[src/rtl/cache_pkg.sv]
// ---------------------------------------------------------------------------
// cache_pkg
// Shared definitions for the blocking cache controller:
//   - cache_state_e : controller FSM states
//   - *_size_f      : field widths derived from the top-level parameters
// No ports (package).
// ---------------------------------------------------------------------------
package cache_pkg;

    typedef enum logic [2:0] {
        IDLE     = 3'd0,
        LOOKUP   = 3'd1,
        MEM_REQ  = 3'd2,
        MEM_WAIT = 3'd3,
        RESP     = 3'd4
    } cache_state_e;

    // Number of bits needed to index the sets of the array.
    function automatic int set_size_f(input int num_sets);
        return $clog2(num_sets);
    endfunction

    // Number of bits needed to select a way.
    function automatic int way_size_f(input int num_ways);
        return $clog2(num_ways);
    endfunction

    // Low address bits below the set index (line offset).
    function automatic int byte_offset_size_f(input int block_size);
        return $clog2(block_size / 4);
    endfunction

    // Remaining upper address bits form the tag.
    function automatic int tag_size_f(input int addr_size, input int num_sets, input int block_size);
        return addr_size - $clog2(num_sets) - $clog2(block_size / 4);
    endfunction

endpackage

[src/rtl/cache_victim_select.sv]
// ---------------------------------------------------------------------------
// cache_victim_select
// Purely combinational replacement choice for a read miss.
// The lowest-numbered invalid way is preferred; only when every way of the
// set is valid does the per-set round-robin pointer decide.
// Ports:
//   i_valid_flags  in  NUM_WAYS  per-way valid flags of the addressed set
//   i_rr_ptr       in  WAY_SIZE  round-robin pointer of the addressed set
//   o_victim       out WAY_SIZE  way to refill
//   o_used_rr      out 1         1 when o_victim came from i_rr_ptr
// ---------------------------------------------------------------------------
module cache_victim_select
    import cache_pkg::*;
#(
    parameter int NUM_WAYS = 4,
    localparam int WAY_SIZE = way_size_f(NUM_WAYS)
) (
    input  logic [NUM_WAYS-1:0] i_valid_flags,
    input  logic [WAY_SIZE-1:0] i_rr_ptr,
    output logic [WAY_SIZE-1:0] o_victim,
    output logic                o_used_rr
);

    // Scan from the top down so the lowest invalid way is the last to win.
    always_comb begin
        o_victim  = i_rr_ptr;
        o_used_rr = 1'b1;
        for (int i = NUM_WAYS - 1; i >= 0; i--) begin
            if (!i_valid_flags[i]) begin
                o_victim  = WAY_SIZE'(i);
                o_used_rr = 1'b0;
            end
        end
    end

endmodule

[src/rtl/cache_controller.sv]
// ---------------------------------------------------------------------------
// cache_controller
// Blocking, single-outstanding cache controller between a CPU load/store port
// and main memory. Write-through, no-write-allocate, read-allocate. It drives
// the way/set/tag/write port of an external data+tag array.
//
// Optional feature: define CACHE_PERF_COUNTERS_EN to add the 32-bit outputs
// hit_count / miss_count (one increment per LOOKUP cycle, wrap at 2^32).
//
// Ports:
//   clk, rst                       clock, synchronous active-high reset
//   cpu_req_valid/ready/write/addr/wdata   CPU request (ready only in IDLE)
//   cpu_resp_valid/rdata           one-cycle completion pulse, load data (0 for stores)
//   mem_req_valid/ready/write/addr/wdata   memory request (refill read or write-through)
//   mem_resp_valid/rdata           refill data
//   cm_way/set/tag                 array addressing (set/tag from latched address)
//   cm_write_enable/write_data     array write strobe and data
//   cm_read_data                   array read data (combinational from way/set)
//   cm_hits, cm_valid_flags        per-way hit and valid flags for cm_set/cm_tag
//   hit_count, miss_count          performance counters (CACHE_PERF_COUNTERS_EN only)
// ---------------------------------------------------------------------------
module cache_controller
    import cache_pkg::*;
#(
    parameter int ADDR_SIZE  = 32,
    parameter int NUM_SETS   = 16,
    parameter int NUM_WAYS   = 4,
    parameter int BLOCK_SIZE = 32,
    localparam int SET_SIZE         = set_size_f(NUM_SETS),
    localparam int WAY_SIZE         = way_size_f(NUM_WAYS),
    localparam int BYTE_OFFSET_SIZE = byte_offset_size_f(BLOCK_SIZE),
    localparam int TAG_SIZE         = tag_size_f(ADDR_SIZE, NUM_SETS, BLOCK_SIZE)
) (
    input  logic                  clk,
    input  logic                  rst,
    // CPU side
    input  logic                  cpu_req_valid,
    output logic                  cpu_req_ready,
    input  logic                  cpu_req_write,
    input  logic [ADDR_SIZE-1:0]  cpu_req_addr,
    input  logic [BLOCK_SIZE-1:0] cpu_req_wdata,
    output logic                  cpu_resp_valid,
    output logic [BLOCK_SIZE-1:0] cpu_resp_rdata,
    // memory side
    output logic                  mem_req_valid,
    input  logic                  mem_req_ready,
    output logic                  mem_req_write,
    output logic [ADDR_SIZE-1:0]  mem_req_addr,
    output logic [BLOCK_SIZE-1:0] mem_req_wdata,
    input  logic                  mem_resp_valid,
    input  logic [BLOCK_SIZE-1:0] mem_resp_rdata,
    // cache array side
    output logic [WAY_SIZE-1:0]   cm_way,
    output logic [SET_SIZE-1:0]   cm_set,
    output logic [TAG_SIZE-1:0]   cm_tag,
    output logic                  cm_write_enable,
    output logic [BLOCK_SIZE-1:0] cm_write_data,
    input  logic [BLOCK_SIZE-1:0] cm_read_data,
    input  logic [NUM_WAYS-1:0]   cm_hits,
    input  logic [NUM_WAYS-1:0]   cm_valid_flags
`ifdef CACHE_PERF_COUNTERS_EN
    ,
    output logic [31:0]           hit_count,
    output logic [31:0]           miss_count
`endif
);

    // ------------------------------------------------------------------
    // Registers
    // ------------------------------------------------------------------
    cache_state_e          r_state;
    logic                  r_write;
    logic [ADDR_SIZE-1:0]  r_addr;
    logic [BLOCK_SIZE-1:0] r_wdata;
    logic [WAY_SIZE-1:0]   r_victim;
    logic                  r_victim_rr;
    logic                  r_cpu_resp_valid;
    logic [BLOCK_SIZE-1:0] r_cpu_resp_rdata;
    logic                  r_mem_req_valid;

    // ------------------------------------------------------------------
    // Wires
    // ------------------------------------------------------------------
    logic [SET_SIZE-1:0]          w_set;
    logic                         w_hit;
    logic [WAY_SIZE-1:0]          w_hit_way;
    logic [WAY_SIZE-1:0]          w_victim;
    logic                         w_used_rr;
    logic [NUM_SETS*WAY_SIZE-1:0] w_rr_flat;
    logic [WAY_SIZE-1:0]          w_rr_cur;
    logic                         w_rr_advance;

    assign w_set  = r_addr[BYTE_OFFSET_SIZE +: SET_SIZE];
    assign cm_set = w_set;
    assign cm_tag = r_addr[ADDR_SIZE-1 -: TAG_SIZE];

    // Multiple hits can only come from a corrupted array; the lowest way wins.
    assign w_hit = |cm_hits;
    always_comb begin
        w_hit_way = '0;
        for (int i = NUM_WAYS - 1; i >= 0; i--) begin
            if (cm_hits[i]) begin
                w_hit_way = WAY_SIZE'(i);
            end
        end
    end

    // ------------------------------------------------------------------
    // Per-set round-robin pointers, flattened so the addressed one can be
    // picked with a part-select.
    // ------------------------------------------------------------------
    assign w_rr_advance = (r_state == MEM_WAIT) && mem_resp_valid && r_victim_rr;

    for (genvar gi = 0; gi < NUM_SETS; gi++) begin : g_rr
        logic [WAY_SIZE-1:0] r_ptr;

        always_ff @(posedge clk) begin
            if (rst) begin
                r_ptr <= '0;
            end else if (w_rr_advance && (w_set == SET_SIZE'(gi))) begin
                r_ptr <= (r_ptr == WAY_SIZE'(NUM_WAYS - 1)) ? '0 : r_ptr + 1'b1;
            end
        end

        assign w_rr_flat[gi*WAY_SIZE +: WAY_SIZE] = r_ptr;
    end

    assign w_rr_cur = w_rr_flat[w_set*WAY_SIZE +: WAY_SIZE];

    cache_victim_select #(
        .NUM_WAYS (NUM_WAYS)
    ) u_victim_select (
        .i_valid_flags (cm_valid_flags),
        .i_rr_ptr      (w_rr_cur),
        .o_victim      (w_victim),
        .o_used_rr     (w_used_rr)
    );

    // ------------------------------------------------------------------
    // Array write port. The write must land in the same cycle as the hit
    // lookup or the refill beat, so it is driven combinationally from the
    // state. Reset suppresses any write, including a refill racing the reset.
    // ------------------------------------------------------------------
    always_comb begin
        cm_way          = '0;
        cm_write_enable = 1'b0;
        cm_write_data   = '0;
        case (r_state)
            LOOKUP: begin
                // Hit way also steers cm_read_data for a load hit.
                cm_way = w_hit_way;
                if (r_write && w_hit && !rst) begin
                    cm_write_enable = 1'b1;
                    cm_write_data   = r_wdata;
                end
            end
            MEM_WAIT: begin
                cm_way = r_victim;
                if (mem_resp_valid && !rst) begin
                    cm_write_enable = 1'b1;
                    cm_write_data   = mem_resp_rdata;
                end
            end
            default: ;
        endcase
    end

    // ------------------------------------------------------------------
    // Main FSM
    // ------------------------------------------------------------------
    always_ff @(posedge clk) begin
        if (rst) begin
            r_state          <= IDLE;
            r_write          <= 1'b0;
            r_addr           <= '0;
            r_wdata          <= '0;
            r_victim         <= '0;
            r_victim_rr      <= 1'b0;
            r_cpu_resp_valid <= 1'b0;
            r_cpu_resp_rdata <= '0;
            r_mem_req_valid  <= 1'b0;
        end else begin
            r_cpu_resp_valid <= 1'b0;
            case (r_state)
                IDLE: begin
                    if (cpu_req_valid) begin
                        r_write <= cpu_req_write;
                        r_addr  <= cpu_req_addr;
                        r_wdata <= cpu_req_wdata;
                        r_state <= LOOKUP;
                    end
                end
                LOOKUP: begin
                    if (r_write) begin
                        // Stores always go through to memory, hit or miss.
                        r_mem_req_valid <= 1'b1;
                        r_state         <= MEM_REQ;
                    end else if (w_hit) begin
                        r_cpu_resp_rdata <= cm_read_data;
                        r_cpu_resp_valid <= 1'b1;
                        r_state          <= RESP;
                    end else begin
                        r_victim        <= w_victim;
                        r_victim_rr     <= w_used_rr;
                        r_mem_req_valid <= 1'b1;
                        r_state         <= MEM_REQ;
                    end
                end
                MEM_REQ: begin
                    if (mem_req_ready) begin
                        r_mem_req_valid <= 1'b0;
                        if (r_write) begin
                            r_cpu_resp_rdata <= '0;
                            r_cpu_resp_valid <= 1'b1;
                            r_state          <= RESP;
                        end else begin
                            r_state <= MEM_WAIT;
                        end
                    end
                end
                MEM_WAIT: begin
                    if (mem_resp_valid) begin
                        r_cpu_resp_rdata <= mem_resp_rdata;
                        r_cpu_resp_valid <= 1'b1;
                        r_state          <= RESP;
                    end
                end
                RESP: begin
                    r_state <= IDLE;
                end
                default: begin
                    r_state <= IDLE;
                end
            endcase
        end
    end

    assign cpu_req_ready  = (r_state == IDLE);
    assign cpu_resp_valid = r_cpu_resp_valid;
    assign cpu_resp_rdata = r_cpu_resp_rdata;

    // Request fields come only from the latched request, so they stay stable
    // for the whole MEM_REQ phase regardless of mem_req_ready.
    assign mem_req_valid = r_mem_req_valid;
    assign mem_req_write = r_write;
    assign mem_req_wdata = r_wdata;
    assign mem_req_addr  = r_write ? r_addr
                                   : {r_addr[ADDR_SIZE-1:BYTE_OFFSET_SIZE], {BYTE_OFFSET_SIZE{1'b0}}};

`ifdef CACHE_PERF_COUNTERS_EN
    logic [31:0] r_hit_count;
    logic [31:0] r_miss_count;

    always_ff @(posedge clk) begin
        if (rst) begin
            r_hit_count  <= '0;
            r_miss_count <= '0;
        end else if (r_state == LOOKUP) begin
            if (w_hit) begin
                r_hit_count <= r_hit_count + 32'd1;
            end else begin
                r_miss_count <= r_miss_count + 32'd1;
            end
        end
    end

    assign hit_count  = r_hit_count;
    assign miss_count = r_miss_count;
`endif

endmodule

[config.mk]
export PLATFORM = asap7
export DESIGN_NAME = cache_controller
export DESIGN_NICKNAME = d
export VERILOG_FILES = /design/src/rtl/cache_pkg.sv /design/src/rtl/cache_victim_select.sv /design/src/rtl/cache_controller.sv
export SDC_FILE = /design/constraint.sdc
export NUM_CORES = 1
export LEC_CHECK = 0
export ABC_AREA = 1
export BUFFER_PORTS_ARGS = -buffer_cell BUFx2_ASAP7_75t_R
export CAP_MARGIN = 20
export CORE_MARGIN = 1.2
export CORE_UTILIZATION = 40
export CORNER = BC
export CTS_CLUSTER_DIAMETER = 30
export DETAILED_ROUTE_END_ITERATION = 8
export GPL_TIMING_DRIVEN = 0
export PLACE_DENSITY = 0.65
export SETUP_SLACK_MARGIN = 40.0
export SLEW_MARGIN = 20
export SYNTH_ARGS = -nofsm -noshare
export SYNTH_HDL_FRONTEND = slang
export SYNTH_SLANG_ARGS = --single-unit
[constraint.sdc]
# times in ps, capacitances in fF
create_clock -name clk -period 240 [get_ports clk]
set_clock_uncertainty 10 [all_clocks]
set_input_delay 24 -clock clk [delete_from_list [all_inputs] [get_ports clk]]
set_output_delay 24 -clock clk [all_outputs]
set_load 1 [all_outputs]
Word level (Yosys, flattened, before mapping)
Cells that the tools add are included.
{ "word_totals": {"reg_bits": 137, "input_bits": 142, "out_inout_bits": 164, "wordCells": 176} }
{ "classes": {"add_sub_neg": 16, "n_eq_ne": 41, "n_shift": 1, "n_mux": 59, "bitwise": 2, "n_reduce_logical": 32} }
{ "op_table": {"columns": ["cell", "n"], "rows": [
  ["two-way mux 32 bit", 7],
  ["case mux 32 bit (3 select lines)", 1],
  ["case mux 32 bit (2 select lines)", 1],
  ["two-way mux 2 bit", 24],
  ["adder 2 x 1 -> 2 bit (second input constant)", 16],
  ["== test 2 bit (second input constant)", 16],
  ["== test 4 bit (second input constant)", 8],
  ["indexed part select 32 x 6 -> 2 bit", 1],
  ["logical AND 1 bit", 21],
  ["two-way mux 3 bit", 7],
  ["== test 4 x 3 -> 1 bit (second input constant)", 4],
  ["two-way mux 1 bit", 14],
  ["inequality test 2 bit (second input constant)", 6],
  ["case mux 3 bit (4 select lines)", 1],
  ["AND reduction 3 bit", 3],
  ["== test 4 x 2 -> 1 bit (second input constant)", 2],
  ["== test 3 x 2 -> 1 bit (second input constant)", 2],
  ["AND reduction 6 bit", 1],
  ["== test 4 x 1 -> 1 bit (second input constant)", 1],
  ["logical NOT 4 bit", 1],
  ["case mux 1 bit (2 select lines)", 2],
  ["case mux 2 bit (2 select lines)", 1],
  ["OR reduction 4 bit", 1],
  ["== test 3 x 1 -> 1 bit (second input constant)", 1],
  ["other kinds (8)", 9]
]} }

Longest topological paths before layout
Gate-level depths: netlist of run 1.
{ "depth": {"word_depth": 5, "ltp_mapped": 10, "mapped_depth_nobuf": 9} }

Hierarchy
From an unflattened synthesis of run 1, not the netlist that was laid out.
{ "hier_totals": {"cells_unflattened": 979, "hier_area_um2": 118.521} }
{ "modules_own_cells": {"columns": ["module", "n_inst", "cells_each", "area_per_inst_um2", "seq_area_each_um2"], "rows": [
  ["cache_controller", 1, 971, 117.806, 39.949],
  ["cache_victim_select", 1, 8, 0.714, 0.000]
]} }

Least setup slack after synthesis of run 1
OpenSTA, ideal clock, no wires.
{ "synth_timing": {"kind": "register -> register", "startpoint": "register r_state[1]", "endpoint": "register r_cpu_resp_rdata[2], in the netlist cpu_resp_rdata[2]", "setup_time_ps": 14.4, "arrival_time_ps": 183.8, "required_ps": 215.6, "path_slack_ps": 31.8, "path_stages_with_launch": 11, "path_buffers": 1, "period_less_slack_ps": 208.2, "path_cell_list": "DFFHQNx1 INVx2 AND3x2 INVx1 OA21x2 OAI21x1 NOR2x2 INVx5 BUFx12f NAND2x2 AOI21x1"} }
{ "synth_between": {"elab_chain_cells": 3, "elab_cells_between_ends": 11, "cone_classes": "eq/ne: 8; mux: 1; reduce/logical: 2"} }
{ "synth_lines": {"columns": ["item", "line", "rtl"], "rows": [
  ["from (decl)", "cache_controller.sv:71", "cache_state_e r_state;"],
  ["from (signal assigned)", "cache_controller.sv:173", "r_state <= IDLE;"],
  ["from (signal assigned)", "cache_controller.sv:190", "r_state <= LOOKUP;"],
  ["from (signal assigned)", "cache_controller.sv:197", "r_state <= MEM_REQ;"],
  ["== test 3 x 1 -> 1 bit / == test 3 x 2 -> 1 bit (equally long branches)", "cache_controller.sv:184", "case (r_state)"],
  ["inequality test 2 bit (no source line) / nonzero test 3 bit (equally long branches)", null, null],
  ["AND reduction 6 bit (no source line)", null, null],
  ["to (signal assigned)", "cache_controller.sv:199", "r_cpu_resp_rdata <= cm_read_data;"],
  ["to (signal assigned)", "cache_controller.sv:223", "r_cpu_resp_rdata <= mem_resp_rdata;"],
  ["to (decl)", "cache_controller.sv:78", "logic [BLOCK_SIZE-1:0] r_cpu_resp_rdata;"]
]} }
Parallel ways exist; a longest one is shown, timed or not.
A chain may end at the register's enable or synchronous reset.

Final worst setup path of run 1
{ "layout_timing": {"startpoint": "register r_state[0]", "endpoint": "output cm_write_data[7]"} }
{ "layout_between": {"elab_chain_cells": 2, "elab_cells_between_ends": 3, "cone_classes": "eq/ne: 2; mux: 1"} }
{ "layout_lines": {"columns": ["item", "line", "rtl"], "rows": [
  ["== test 3 x 2 -> 1 bit / == test 3 x 1 -> 1 bit (equally long branches)", "cache_controller.sv:148", "case (r_state)"],
  ["case mux 32 bit (2 select lines) (*)", "cache_controller.sv:148", null],
  ["to (decl)", "cache_controller.sv:57", "output logic [BLOCK_SIZE-1:0] cm_write_data,"]
]} }
Every way passes the cells marked *; elsewhere a longest branch is shown, timed or not.

==> results, run 1 <==
- The checks that failed: setup timing.
- The library cell with the largest summed area after synthesis is DFFHQNx1.
- The pin count of the biggest net entering global routing is 17.
- The core region is 267 sq um.
- The area enclosed by the die boundary is 359 sq um.
- The wire length per cell is 2.20 microns.
- The total overflow left after global routing is 0.
- Of the total power, combinational logic draws 0.552.
- The total placed cells including tap cells is 1318.
- The hold path startpoint is cm_valid_flags[0].
- In this run the remaining antenna-violating nets after routing total 0.
- Once detailed placement completed, the half-perimeter wirelength came to 2610 microns.
- The share of total power dissipated in sequential elements is 0.268.
- The average instance in the mapped netlist occupies 0.123 sq um.
- STA puts the critical path data arrival time at 233 ps.
- Measured on the finished design, the core utilization comes to 0.665.
- The tree built by TritonCTS fans out to 137 sinks.
- For this block, the initial DRC count from the detailed router was 208.
- In this run the cell area of the synthesized design comes to 110 sq um.
- Compared with the post-synthesis result, the final layout area differs by 62.0%.
- The post-synthesis cell count is 894.
- The H-tree generated during clock tree synthesis spans 4 levels.
- Ranked by total cell area, the synthesized netlist is headed by DFFHQNx1 (36%), NAND2x1 (10%), OA211x2 (7.1%).
- The classification of the worst-slack hold path is input port to register.
- For this design the ratio of total power to cell area is 30400 nW/um^2.
- The post-placement worst setup slack is 14.1 ps.
- TritonCTS built the clock tree.
- The residual DRC count is 0.
- The max-slew violation count came to 0.
- For the pin with the worst max-slew slack, the measured transition is 96.6 ps.
- The unique cell type count in the Yosys netlist is 28.
- The worst register-to-register path has a setup slack of 2 ps.
- In this design, the largest share of critical-path delay is due to simple AND/OR/NAND/NOR gates.
- For this run, the number of Yosys warnings is 1.
- The largest vdd supply drop is 19.6 mV.
- The data required time at the worst endpoint is 206 ps.
- Among all flip-flop cells after synthesis, the most frequent one is DFFHQNx1.
- The endpoint type of the worst setup path is an output port.
- The die span in x is 19.0 microns.
- The CTS buffer count is 17.
- STA classifies the critical path startpoint as a register.
- The critical path goes through INVx2, AND3x4, AND4x2, BUFx3, AO32x1, BUFx2.
- The CTS clock-pin slew for the worst setup and hold paths is 14 ps.
- In this run the count of I/O pins placed on the die edge is 306.
- Dividing the final minimum period by the clock period gives 1.11.
- The startpoint identified for the worst register-to-register timing path is r_state[0].
- Sorting the synthesized cells by how often they occur yields DFFHQNx1 (137), INVx1 (132), NAND2x1 (131).
- In the global route stage, overall resource usage came out at 0.121.
- The achievable frequency is 3750 MHz.
- Across all layers, the routed design uses 11300 vias.
- Excluding fillers, the count of instances in the completed layout stands at 1731.
- The reported net switching power is 2060 uW.
- The share of final-layout standard cells stronger than drive strength 1 is 0.652.
- The via-per-instance ratio is 6.53.
- The overall power of the completed layout is 5390 uW.
- The share of Yosys cell area claimed by the top area cell type is 0.365.
- The critical path in this run is classified as register to output port.
- The synthesized design contains 137 register bits.
- The number of buffers on the longest clock path is 2.
- After synthesis, the share of flip-flops with an asynchronous set or reset is 0.
- The count of final hold-check violations is 0.
- Among all cell types in the netlist, the one instantiated most often is DFFHQNx1.
- The analysis attributes to cell leakage a power of 0.118 uW.
- The count of buffers added on input and output ports is 304.
- The final net count is 1740.
- The critical-path cell with the highest stage delay is DFFHQNx1.
- For this configuration, the core starts out at a cell density of 0.411.
- The hold path depth is 6.
- Of the total power, the share spent switching nets is 0.383.
- The final layout contains routed wiring with a total length of 3800 microns.
- The first global-routing pass estimated 5520 microns of wire.
- The sequential fraction of the synthesis area is 0.365.
- Setup repair after global routing could not meet its margin everywhere.
- Synthesis produced a netlist with a net count of 1036.
- The vertical extent of the die is 19.0 microns.
- The later pin in the worst-skew pair is clocked with a latency of 64 ps.
- Measured against its own limit, the worst slew margin works out to 0.698.
- The endpoint of the worst hold path is r_victim[0].
- Cell internal power was estimated by the tool at 3330 uW.
- The root buffer cell chosen for the clock tree is BUFx4.
- The flow ran to the end, but the final reports show violations.
- Setup violations remaining at the end of the flow were counted as 33.
- The share of total power dissipated in the clock network is 0.179.
- The diode insertion count for antenna repair is 0.
- The largest single stage delay on the critical path is 42 ps.
- The endpoint identified for the worst register-to-register timing path is cpu_resp_rdata[3].
- The number of global-route vias before repair came to 10200.
- The number of iterations in the first detailed-routing pass is 4.
- The combined buffer and inverter count along the critical path is 3.
- In this run the worst path has a maximum fanout of 5.
- The weighted congestion at the end of routability-driven global placement is 0.652.
- The routed design could run at a clock period as short as 267 ps.
- The worst register-to-register path has a depth of 13.
- Across all setup checks in the final design, the least slack found is -26.7 ps.
- The floorplan has 60 rows.
- The number of violations of the max-capacitance limit is 0.
## placed cells by master, fill, tap and decap left out, types with 5 or more instances in the layout
master and instances:
BUFx2 707, DFFHQNx1 135, INVx1 130, NAND2x1 95
OA211x2 67, NAND2x2 66, AOI21x1 55, BUFx3 50
AO22x1 40, NOR2x1 37, AO32x1 35, OA21x2 32
BUFx6f 21, AND2x2 17, OAI21x1 17, BUFx10 16
BUFx12f 15, XNOR2x2 12, INVx2 6, INVx4 5
## tightest hold or removal path, stage by stage
cell     delay, ps
BUFx2           10
BUFx2           12
BUFx2           13
AND2x2          13
OAI21x1          5
AOI21x1          6
## final cells by class
cell class	instances	area, sq um
well taps	120	3.50
flip-flops and latches	137	40.0
plain buffers	113	11.1
inverters	142	6.58
clock buffers	18	3.81
multi-input cells	503	57.3
clock inverters	14	2.93
fillers	1271	89.3
repair buffers	684	52.3
## worst max-delay path by stage
stage,cells after the start,slack [ps],end,start
CTS,5,-24,cm_write_data[10],r_state[1]
floorplan,10,32,cpu_resp_rdata[2],r_state[1]
global route,6,-32,cm_write_data[10],r_state[0]
finish,6,-27,cm_write_data[7],r_state[0]
global placement,10,15,cpu_resp_rdata[7],r_state[1]
detailed placement,10,14,cpu_resp_rdata[5],r_state[1]
## power groups by stage
| stage | registers (uW) | logic [uW] | clock network (uW) |
|---|---|---|---|
| after floorplan | 1460 | 1630 | 0 |
| after global placement | 1470 | 2210 | 0 |
| after detailed placement | 1470 | 2210 | 0 |
| after CTS | 1450 | 2820 | 973 |
| after global routing | 1460 | 3080 | 999 |
| final | 1450 | 2980 | 967 |
## through the flow
step	TNS [ps]	cell area [sq um]	hold slack, ps
6_report	-733	177	2.06
4_1_cts	-687	171	-8.53
3_3_place_gp	0	135	35.9
2_1_floorplan	0	110	23.3
5_1_grt	-947	177	1.29
3_5_place_dp	0	135	36.2
## logic make-up after synthesis
group,Yosys count,share of synthesized area
AND/OR/NAND/NOR,237,0.209
buffers and inverters,255,0.140
XOR/XNOR,12,0.0176
flip-flops,137,0.365
AO/OA/AOI/OAI,253,0.270
## layer usage
layer | global-route usage | wire length, microns
M6 | 0 | 0
M5 | 0.0520 | 230
M3 | 0.222 | 1710
M4 | 0.0508 | 494
M2 | 0.270 | 1360
M7 | 0 | 6
## sequential cells by signal (all words and copies together) (netlist names)
register        count
g_rr.r_ptr         32
r_addr             32
mem_req_write       1
r_victim            2
r_victim_rr         1
r_state             3
mem_req_valid       1
mem_req_wdata      32
cpu_resp_rdata     32
cpu_resp_valid      1
## timing repair
item | in CTS | in global routing
setup buffers | 25 | 7
pin swaps | 16 | 15
setup endpoints to repair | 145 | 176
endpoints found under the hold margin | 103 | 62
hold buffers | 278 | 62
resized for setup | 152 | 23
gates cloned | 9 | 0
(Power assumes the default switching activity.)
==> inputs of run 2 (changes only) <==
--- a/config.mk
+++ b/config.mk
@@ -11,3 +11,3 @@
 export CORE_MARGIN = 1.2
-export CORE_UTILIZATION = 40
+export CORE_UTILIZATION = 45
 export CORNER = BC
@@ -16,3 +16,3 @@
 export GPL_TIMING_DRIVEN = 0
-export PLACE_DENSITY = 0.65
+export PLACE_DENSITY = 0.72
 export SETUP_SLACK_MARGIN = 40.0
==> constraint.sdc (replaced) <==
# times in ps, capacitances in fF
create_clock -name clk -period 240 [get_ports clk]
set_clock_uncertainty 10 [all_clocks]
set_input_delay 12 -clock clk [delete_from_list [all_inputs] [get_ports clk]]
set_output_delay 12 -clock clk [all_outputs]
set_load 1 [all_outputs]
==> run 2 against run 1 <==
  * Utilization up 10 points
  * Clock power shrank 10%
  * The flow still finishes with violations (setup timing)
  * Non-clock buffer count is 114 higher
  * Via count increased by 9.3%
  * Critical path depth stayed put
  * Fmax grew 4.6%
  * Cell count increased by 6.2%
  * Global-route usage up 1.6 points
  * Worst setup slack better by 12 ps
  * Routed wire length rose by 14%
  * Sequential share of layout area shrank 0.79 points
==> results, run 2 (synthesized netlist as in run 1, its figures left out) <==
- The run finished, with violations left.
- The final reports fail on setup timing.
- The number of iterations in the first detailed-routing pass is 4 (unchanged).
- The largest vdd supply drop is 14.9 mV (-24%).
- The placed cell area is 135 sq um (-0.13%).
- The global-route congestion overflow total is 0 (unchanged).
- The area of all placed cells without fillers is 184 sq um (+3.6%).
- The transition time at the pin with the least slew margin is 93.9 ps (-2.74 ps).
- The M4 routed wirelength is 584 microns (+18%).
- The achievable frequency came to 3920 MHz (+4.6%).
- The area growth from synthesis to layout is 67.8%.
- The global-route M3 utilization was 0.261 (+0.0389).
- The cell area power density was 29100 nW/um^2 (-4.2%).
- The diode insertion count for antenna repair is 0 (unchanged).
- The final worst-path cycle share is 1.06 (-0.0486).
- The clock insertion delay at the later pin of the skew report was 62 ps (about the same).
- The detailed router's first-iteration violation count is 193 (-7.2%).
- The leakage dissipation came to 0.121 uW (+2.4%).
- The overall power of the completed layout is 5350 uW (-0.71%).
- The number of buffers on the longest clock path is 2 (unchanged).
- Leaving out fill and tap cells, the most frequent cell in the layout is BUFx2.
- The core region area is 239 sq um (-10%).
- The area enclosed by the die boundary was 324 sq um (-9.7%).
- The via total after detailed routing was 12300 (+9.3%).
- The weighted congestion at the end of routability-driven global placement is 0.661 (+1.4%).
- The worst relative slew slack is 0.707 (+0.00857).
- The data required time at the worst endpoint is 218 ps (+12 ps).
- The final period demand of the worst path is 255 ps (-11.7 ps).
- The number of antenna-violating nets in the routed design came to 0 (unchanged).
- The vertical extent of the die was 18.0 microns (-5.0%).
- The number of rows in the core area is 57 (-5.0%).
- The max-slew violation count is 0 (unchanged).
- The routed length on M3 is 2090 microns (+22%).
- The tree is rooted in a BUFx4.
- The post-placement worst setup slack is 15.1 ps (+0.983 ps).
- The combined global-route utilization of all metal layers is 0.137 (+0.0161).
- The largest fanout of any net on the critical path is 5 (unchanged).
- The die span in x is 18.0 microns (-5.0%).
- The post-detailed-placement half-perimeter wirelength came to 2540 microns (-2.5%).
- Leaving out fill and tap cells, the most frequent cells in the layout are BUFx2 (842), DFFHQNx1 (136), INVx1 (130), NAND2x1 (89), NAND2x2 (72).
- The reg-to-reg setup timing slack is -0.5 ps (-2 ps).
- The effective utilization at floorplan is 0.458 (+0.0471).
- The number of global-route vias before repair is 10400 (+1.6%).
- The number of sinks handled by clock tree synthesis came to 137 (unchanged).
- The via-per-instance ratio was 6.71 (+2.8%).
- The final setup violation count is 34 (+3.0%).
- Setup repair after global routing could not meet its margin everywhere.
- The number of top-level pins was 306 (unchanged).
- The CTS clock-pin slew for the worst setup and hold paths came to 13 ps (about the same).
- The smallest setup slack after layout is -15.1 ps (+11.7 ps).
- The M2 wire length is 1370 microns (+0.73%).
- The clock tree from TritonCTS is done.
- The pin count of the biggest net entering global routing is 17 (unchanged).
- The global routing usage on M4 came to 0.0659 (+0.0151).
- The critical path is of the register to output port type.
- The residual DRC count is 0 (unchanged).
- The fraction of M2 tracks used by global routing came to 0.287 (+0.0169).
- The number of H-tree levels is 4 (unchanged).
- The final net count is 1854 (+6.6%).
- The kind of launch point of the worst setup path is a register.
- The number of buffer cells added on primary ports is 304 (unchanged).
- In this run the most used layer during global routing was M2.
- The global-route wire length before repair is 5580 microns (+1.1%).
- The share of final-layout standard cells stronger than drive strength 1 is 0.678 (+0.0259).
- The data arrival time of the critical path was 233 ps (about the same).
- The count of final hold-check violations was 0 (unchanged).
- The total wire length is 4350 microns (+14%).
- The number of violations of the max-capacitance limit came to 0 (unchanged).
- The wire length per cell is 2.36 microns (+7.6%).
- The path class of the tightest hold or removal check is input port to register.
- The CTS buffer count is 17 (unchanged).
- The endpoint type of the worst setup path is an output port.
-- run 2: cell count changes in the layout (fill, tap and decap cells not counted), sizes merged --
cell     change
BUF        +114
CKINVDC      -2
INV          +2
-- run 2: final timing paths --
check	startpoint	end	depth (start not counted)
max reg2reg	r_state[0]	cpu_resp_rdata[12]	12
max	r_state[0]	cm_write_data[1]	6
min	cm_hits[2]	r_victim[1]	5
min reg2reg	r_victim[1]	r_victim[1]	2
-- run 2: cell type report --
class	count	area, sq um
Tap cell	114	3.32
Clock inverter	14	2.22
Inverter	142	6.56
Multi-Input combinational cell	503	57.6
Fill cell	914	55.4
Sequential cell	137	40.0
Buffer	113	10.3
Clock buffer	18	3.48
Timing Repair Buffer	798	60.5
-- run 2: what timing repair did --
action	in CTS	in global routing
setup buffers	23	0
endpoints found under the setup margin	141	153
cloned	11	0
endpoints found under the hold margin	119	95
hold buffers	277	184
resized for setup	141	13
pin swaps	21	25
-- run 2: where the power goes --
| part | leakage, uW | internal [uW] | switching, uW |
|---|---|---|---|
| Sequential | 0.0224 | 1310 | 153 |
| Clock | 0.00438 | 446 | 423 |
| Combinational | 0.0940 | 1490 | 1530 |
| Total | 0.121 | 3240 | 2110 |
-- run 2: critical path: stages (launching register included) --
cell	delay (ps)
DFFHQNx1	42
INVx2	11
AND3x4	21
AND4x2	37
BUFx3	21
AO32x1	20
BUFx2	15
-- run 2: per-stage QoR --
step	instances	hold slack, ps	setup TNS [ps]	utilization
after global routing	1839	-0.344	-548	0.768
after detailed placement	1312	24.6	0	0.564
after global placement	1312	24.4	0	0.564
final	1839	0.0689	-330	0.768
after CTS	1655	-23.9	-280	0.711
after floorplan	894	11.3	0	-
-- run 2: layer usage --
metal	up-vias	part of all wire
M7	-	0
M6	0	0
M5	0	0.069
M4	300	0.13
M3	1140	0.48
M2	6371	0.32
M1	4531	-
